--- src/rtl/pipe_pkg.sv ---
// pipe_pkg: shared definitions for the elastic pipeline stage.
//   - pipe_state_t : state encoding of the stage controller (EMPTY/FULL/SKID)
//   - OCC_*        : occupancy constants (number of held entries)
//   - state_occupancy() : maps a controller state onto its entry count
package pipe_pkg;

    typedef enum logic [1:0] {
        ST_EMPTY = 2'd0,
        ST_FULL  = 2'd1,
        ST_SKID  = 2'd2
    } pipe_state_t;

    localparam logic [1:0] OCC_EMPTY = 2'd0;
    localparam logic [1:0] OCC_ONE   = 2'd1;
    localparam logic [1:0] OCC_TWO   = 2'd2;

    // Occupancy is purely state-encoded; the unused encoding reads as empty.
    function automatic logic [1:0] state_occupancy(input pipe_state_t state);
        logic [1:0] occ;
        case (state)
            ST_EMPTY: occ = OCC_EMPTY;
            ST_FULL:  occ = OCC_ONE;
            ST_SKID:  occ = OCC_TWO;
            default:  occ = OCC_EMPTY;
        endcase
        return occ;
    endfunction

endpackage

--- src/rtl/pipe_slot.sv ---
// pipe_slot: one data+control holding register of the skid stage.
// Ports:
//   clock, reset (async, active-low, clears to 0)
//   load       : capture load_data/load_ctrl on the rising edge
//   clear      : synchronous zeroing, wins over load
//   load_data  : width_a bits to capture
//   load_ctrl  : width_b bits to capture
//   data, ctrl : current slot contents (registered)
module pipe_slot #(
    parameter int width_a = 32,
    parameter int width_b = 32
) (
    input  logic               clock,
    input  logic               reset,
    input  logic               load,
    input  logic               clear,
    input  logic [width_a-1:0] load_data,
    input  logic [width_b-1:0] load_ctrl,
    output logic [width_a-1:0] data,
    output logic [width_b-1:0] ctrl
);
    import pipe_pkg::*;

    // Slot register: clear beats load so a squash never leaves stale entries.
    always_ff @(posedge clock or negedge reset) begin
        if (!reset) begin
            data <= {width_a{1'b0}};
            ctrl <= {width_b{1'b0}};
        end else if (clear) begin
            data <= {width_a{1'b0}};
            ctrl <= {width_b{1'b0}};
        end else if (load) begin
            data <= load_data;
            ctrl <= load_ctrl;
        end else begin
            data <= data;
            ctrl <= ctrl;
        end
    end

endmodule

--- src/rtl/pipe_skid_stage.sv ---
// pipe_skid_stage: two-entry elastic pipeline stage (main + skid slot)
// between two CPU stages with valid/ready handshakes on both sides.
// Ports:
//   clock, reset (async, active-low)
//   flush                 : synchronous squash of every held entry
//   in_valid/in_ready     : upstream handshake; in_ready is registered
//   in_data/in_ctrl       : upstream entry (width_a / width_b)
//   out_valid/out_ready   : downstream handshake
//   out_data/out_ctrl     : oldest held entry (the main slot)
//   occupancy             : number of held entries, 0..2
module pipe_skid_stage #(
    parameter int width_a = 32,
    parameter int width_b = 32
) (
    input  logic               clock,
    input  logic               reset,
    input  logic               flush,
    input  logic               in_valid,
    output logic               in_ready,
    input  logic [width_a-1:0] in_data,
    input  logic [width_b-1:0] in_ctrl,
    output logic               out_valid,
    input  logic               out_ready,
    output logic [width_a-1:0] out_data,
    output logic [width_b-1:0] out_ctrl,
    output logic [1:0]         occupancy
);
    import pipe_pkg::*;

    pipe_state_t        state_r;
    pipe_state_t        next_state_s;
    logic               in_ready_r;
    logic               out_valid_r;
    logic [1:0]         occupancy_r;
    logic               in_fire_s;
    logic               out_fire_s;
    logic               main_load_s;
    logic               main_clear_s;
    logic               main_from_skid_s;
    logic               skid_load_s;
    logic               skid_clear_s;
    logic [width_a-1:0] main_in_data_s;
    logic [width_b-1:0] main_in_ctrl_s;
    logic [width_a-1:0] skid_data_s;
    logic [width_b-1:0] skid_ctrl_s;

    assign in_fire_s  = in_valid & in_ready_r;
    assign out_fire_s = out_valid_r & out_ready;

    // Next-state and slot-control decode; flush overrides every other event.
    always_comb begin
        next_state_s     = state_r;
        main_load_s      = 1'b0;
        main_clear_s     = 1'b0;
        main_from_skid_s = 1'b0;
        skid_load_s      = 1'b0;
        skid_clear_s     = 1'b0;
        if (flush) begin
            next_state_s = ST_EMPTY;
            main_clear_s = 1'b1;
            skid_clear_s = 1'b1;
        end else begin
            case (state_r)
                ST_EMPTY: begin
                    if (in_fire_s) begin
                        next_state_s = ST_FULL;
                        main_load_s  = 1'b1;
                    end else begin
                        next_state_s = ST_EMPTY;
                    end
                end
                ST_FULL: begin
                    if (in_fire_s && out_fire_s) begin
                        main_load_s = 1'b1;
                    end else if (in_fire_s) begin
                        // Downstream stalled: park the newcomer behind main.
                        next_state_s = ST_SKID;
                        skid_load_s  = 1'b1;
                    end else if (out_fire_s) begin
                        // Main keeps its value; only out_valid drops.
                        next_state_s = ST_EMPTY;
                    end else begin
                        next_state_s = ST_FULL;
                    end
                end
                ST_SKID: begin
                    // in_ready is low here, so only a drain can happen.
                    if (out_fire_s) begin
                        next_state_s     = ST_FULL;
                        main_load_s      = 1'b1;
                        main_from_skid_s = 1'b1;
                        skid_clear_s     = 1'b1;
                    end else begin
                        next_state_s = ST_SKID;
                    end
                end
                default: begin
                    next_state_s = ST_EMPTY;
                    main_clear_s = 1'b1;
                    skid_clear_s = 1'b1;
                end
            endcase
        end
    end

    // Main slot source: the skid entry when draining SKID, else upstream.
    always_comb begin
        if (main_from_skid_s) begin
            main_in_data_s = skid_data_s;
            main_in_ctrl_s = skid_ctrl_s;
        end else begin
            main_in_data_s = in_data;
            main_in_ctrl_s = in_ctrl;
        end
    end

    // Controller state plus registered handshake/occupancy outputs, all
    // derived from the next state so they line up with state_r.
    always_ff @(posedge clock or negedge reset) begin
        if (!reset) begin
            state_r     <= ST_EMPTY;
            in_ready_r  <= 1'b1;
            out_valid_r <= 1'b0;
            occupancy_r <= OCC_EMPTY;
        end else begin
            state_r     <= next_state_s;
            in_ready_r  <= (next_state_s != ST_SKID);
            out_valid_r <= (next_state_s != ST_EMPTY);
            occupancy_r <= state_occupancy(next_state_s);
        end
    end

    pipe_slot #(.width_a(width_a), .width_b(width_b)) u_main_slot (
        .clock     (clock),
        .reset     (reset),
        .load      (main_load_s),
        .clear     (main_clear_s),
        .load_data (main_in_data_s),
        .load_ctrl (main_in_ctrl_s),
        .data      (out_data),
        .ctrl      (out_ctrl)
    );

    pipe_slot #(.width_a(width_a), .width_b(width_b)) u_skid_slot (
        .clock     (clock),
        .reset     (reset),
        .load      (skid_load_s),
        .clear     (skid_clear_s),
        .load_data (in_data),
        .load_ctrl (in_ctrl),
        .data      (skid_data_s),
        .ctrl      (skid_ctrl_s)
    );

    assign in_ready  = in_ready_r;
    assign out_valid = out_valid_r;
    assign occupancy = occupancy_r;

endmodule
--- config.mk ---
export PLATFORM = ihp-sg13g2
export DESIGN_NAME = pipe_skid_stage
export DESIGN_NICKNAME = d
export VERILOG_FILES = /design/src/rtl/pipe_pkg.sv /design/src/rtl/pipe_slot.sv /design/src/rtl/pipe_skid_stage.sv
export SDC_FILE = /design/constraint.sdc
export NUM_CORES = 1
export LEC_CHECK = 0
export ABC_AREA = 1
export BUFFER_PORTS_ARGS = -buffer_cell sg13g2_buf_1
export CORE_ASPECT_RATIO = 1.4
export CORE_MARGIN = 20
export CORE_UTILIZATION = 45
export DETAILED_ROUTE_END_ITERATION = 7
export PLACE_DENSITY = 0.77
export SYNTH_ARGS = -nofsm -noshare
export SYNTH_HDL_FRONTEND = slang
export SYNTH_SLANG_ARGS = --single-unit
--- constraint.sdc ---
create_clock -name clock -period 0.9 [get_ports clock]
set_input_delay 0.18 -clock clock [delete_from_list [all_inputs] [get_ports clock]]
set_output_delay 0.18 -clock clock [all_outputs]
set_load 0.005 [all_outputs]
==> key figures <==
Power and ir drop
  • Pwr dens: 947 mW/mm^2
  • Peak VDD IR: 16.7 mV
  • Cell internal pwr: 15100 uW
  • Combinational share of power: 12.8%
  • Switch Pwr: 3410 uW
  • Switch share: 18.4%
  • Sequential Power Share: 46.8%
  • Pleak: 0.772 uW
  • Clock Power Share: 40.5%

Place
  • Dpl ws: -0.350 ns
  • DP HPWL: 21300 um
  • Number of buffers added on ports: 136
  • Area post-placement: 0.0153 mm^2
  • GPL Wtd Cong: 0.514

Timing
  • Slew @ Worst Pin: 0.190 ns
  • Final hold violations: 0
  • Crit share post-route: 123%
  • Headroom to the max-slew limit: 92.4%
  • Final setup violation count: 131
  • Max-fanout violation count: 1
  • Minimum clock period: 1.11 ns
  • Worst Hold Margin: 0.0142 ns
  • Final Skew: 0.00666 ns
  • Setup WS post-layout: -0.211 ns
  • Fmax achieved: 900 MHz
  • RSZ-0062 raised after global routing: true
  • TNS Setup: -17.39 ns
  • Slew Limit Fails: 0

Outcome
  • Status: finished with violations
  • Failing checks: fanout limit, setup timing

Min path
  • Hold Crit Class: primary input to flip-flop

Routing
  • Vias: 6740
  • Drt first pass iters: 5
  • Avg WL per Cell: 25.9 um
  • Routed length on Metal3: 11500 um
  • DRT antenna net count: 0
  • Metal4 wire length: 1480 um
  • Routed WL: 31500 um
  • Remaining routing DRC violations: 0
  • DRT Metal2 WL: 18500 um
  • DR vias/cell: 5.55
  • Starting DRT DRC Count: 557

Synth
  • Syn Area/Cell: 15.3 um^2
  • Sequential area share after synthesis: 49.3%
  • Count of warnings emitted by yosys: 1
  • Top_reg_cell synth: dfrbpq_1
  • Syn nets: 929
  • Post-synthesis cell count: 860
  • FF+latch count, synth: 132
  • Netlist Area Pre-Place: 0.0131 mm^2
  • Cell variety after synth: 21

Cells and area
  • Most common cell after layout, fill and taps aside: buf_1
  • Seq. cell area: 0.00647 mm^2
  • Design Area, Final: 0.0196 mm^2
  • FILL cells: 1225
  • Antenna cells: 0
  • Final core occ: 69.1%
  • Area Overhead vs Synth: 49.1%
  • Most frequent cells in the layout: 175 x buf_1, 156 x nand2_1, 129 x dfrbpq_1
  • Area of the multi-input gates: 0.00564 mm^2
  • Share of cells above drive strength 1: 33.3%
  • Final net count: 1281

Worst setup path
  • Startpoint class of the critical path: flip-flop
  • Setup crit end kind: flip-flop
  • Critical path's most frequent cell: nand2_1
  • Kind of critical path: flip-flop to flip-flop
  • Worst EP arrival: 1.36 ns
  • Slowest stage cell, crit path: dfrbpq_2
  • Worst path max stage delay: 0.21 ns
  • Worst path required time: 1.15 ns
  • Crit path max fanout: 7
  • Crit-path cells: buf_2 -> nor2_2 -> nand2_2 -> buf_8 -> buf_8 -> nand2b_1 -> nand2_1 -> nor2_1 -> nand2_1 -> nand2_1

Floorplanning
  • Core area: 0.0283 mm^2
  • # IOs: 137
  • Initial core utilization: 46.4%
  • Die extent in x: 184 um
  • Die area: 0.0446 mm^2
  • Die Y: 242 um
  • Row count: 52
  • Tapcell count: 0

Clock tree
  • Clk Latency, worst-skew pair: 0.37 ns
  • Clk root buf: buf_8
  • Longest Clk Path Bufs: 3
  • CTS tree: done
  • CTS buffer count: 49
  • CTS clk-pin slew, worst paths: 0.02 ns
  • CTS sink count: 132
  • Max H-tree Level: 5

Global routing
  • Largest net degree at the start of global routing: 17
  • Vias in the first global route: 6603
  • First-pass GRT wire length: 46300 um
  • Initial antenna violation count: 0
  • GRT Overall Usage: 9.03%
  • Grt ovf: 0

Job
  • Max cap viols: 0
-- cells by family (layout without fill, tap and decap cells) --
kind of cell    Yosys count  after routing  synth area share (%)
compound gates           66             66                  4.60
xor+xnor                  1              1                 0.111
buf+inv                 127            482                  11.8
flops                   132            132                  49.3
simple gates            534            534                  34.2
-- synth_stat cells (6+ instances only) --
master / n / area (um^2)
dfrbpq_1: 132 / 6470
nand2_2: 6 / 65.3
buf_16: 6 / 272
inv_1: 67 / 365
buf_4: 8 / 116
nand2b_1: 63 / 572
nand3_1: 65 / 590
buf_2: 12 / 109
o21ai_1: 65 / 590
nor2b_2: 61 / 775
nor2_1: 66 / 479
buf_8: 27 / 637
nand2_1: 265 / 1920
-- critical path: cells and delay by family, from the launching register on --
kind                   cells  cell delay, ns
and+or+nand+nor            7            0.49
DFF                        1            0.21
buffers and inverters      3            0.29
-- path summary, 6_finish.rpt --
path / to / slack, ns / depth (start not counted) / startpoint
min in group asynchronous: u_main_slot.data[8]$_DFFE_PN0P_ / 0.18 / 2 / reset
max in group asynchronous: u_main_slot.data[16]$_DFFE_PN0P_ / 0.46 / 3 / reset
hold reg to reg: u_main_slot.ctrl[17]$_DFFE_PN0P_ / 0.29 / 2 / u_main_slot.ctrl[17]$_DFFE_PN0P_
setup / recovery: u_main_slot.data[25]$_DFFE_PN0P_ / -0.21 / 10 / state_r[0]$_DFF_PN0_
setup reg to reg: u_main_slot.data[25]$_DFFE_PN0P_ / -0.21 / 10 / state_r[0]$_DFF_PN0_
hold / removal: u_skid_slot.data[5]$_DFFE_PN0P_ / 0.01 / 3 / in_data[5]
-- metrics by stage --
step	total power, uW	cells
floorplan	9630	860
global placement	10500	1083
detailed placement	10500	1084
CTS	18300	1199
global route	19100	1215
finish	18500	1215
-- final cells by class --
class / count / area share [%]
clock buffers: 50 / 7.72
clock inverters: 4 / 0.111
inverters: 73 / 2.14
multi-input cells: 601 / 28.8
flip-flops and latches: 132 / 33.1
repair buffers: 355 / 28.1
-- sequential cells by signal, indices dropped and copies added, names as in the netlist --
register / flops
u_skid_slot.data: 32
out_valid: 1
u_main_slot.data: 32
u_skid_slot.ctrl: 32
in_ready: 1
state_r: 1
occupancy: 1
u_main_slot.ctrl: 32
-- power groups by stage --
stage / Clock (uW) / Combinational, uW / Sequential, uW
after floorplan: 0 / 926 / 8700
after global placement: 0 / 1760 / 8710
after detailed placement: 0 / 1790 / 8720
after CTS: 7530 / 2110 / 8670
after global routing: 7840 / 2560 / 8700
final: 7500 / 2370 / 8670
-- routing by layer --
metal | vias to the layer above | track usage (%) | share of wire (%)
Metal1 | 3466 | - | -
Metal2 | 3030 | 25.7 | 59
Metal3 | 242 | 12.0 | 37
Metal5 | - | 0 | 0.0064
Metal4 | 2 | 0.0908 | 4.7
-- what timing repair did --
action	CTS	global route
endpoints found under the hold margin	50	3
setup buffers	14	18
setup endpoints to repair	134	138
resized for setup	103	149
pin swaps	9	56
gates cloned	0	0
hold buffers	50	3
(Power assumes the default switching activity.)
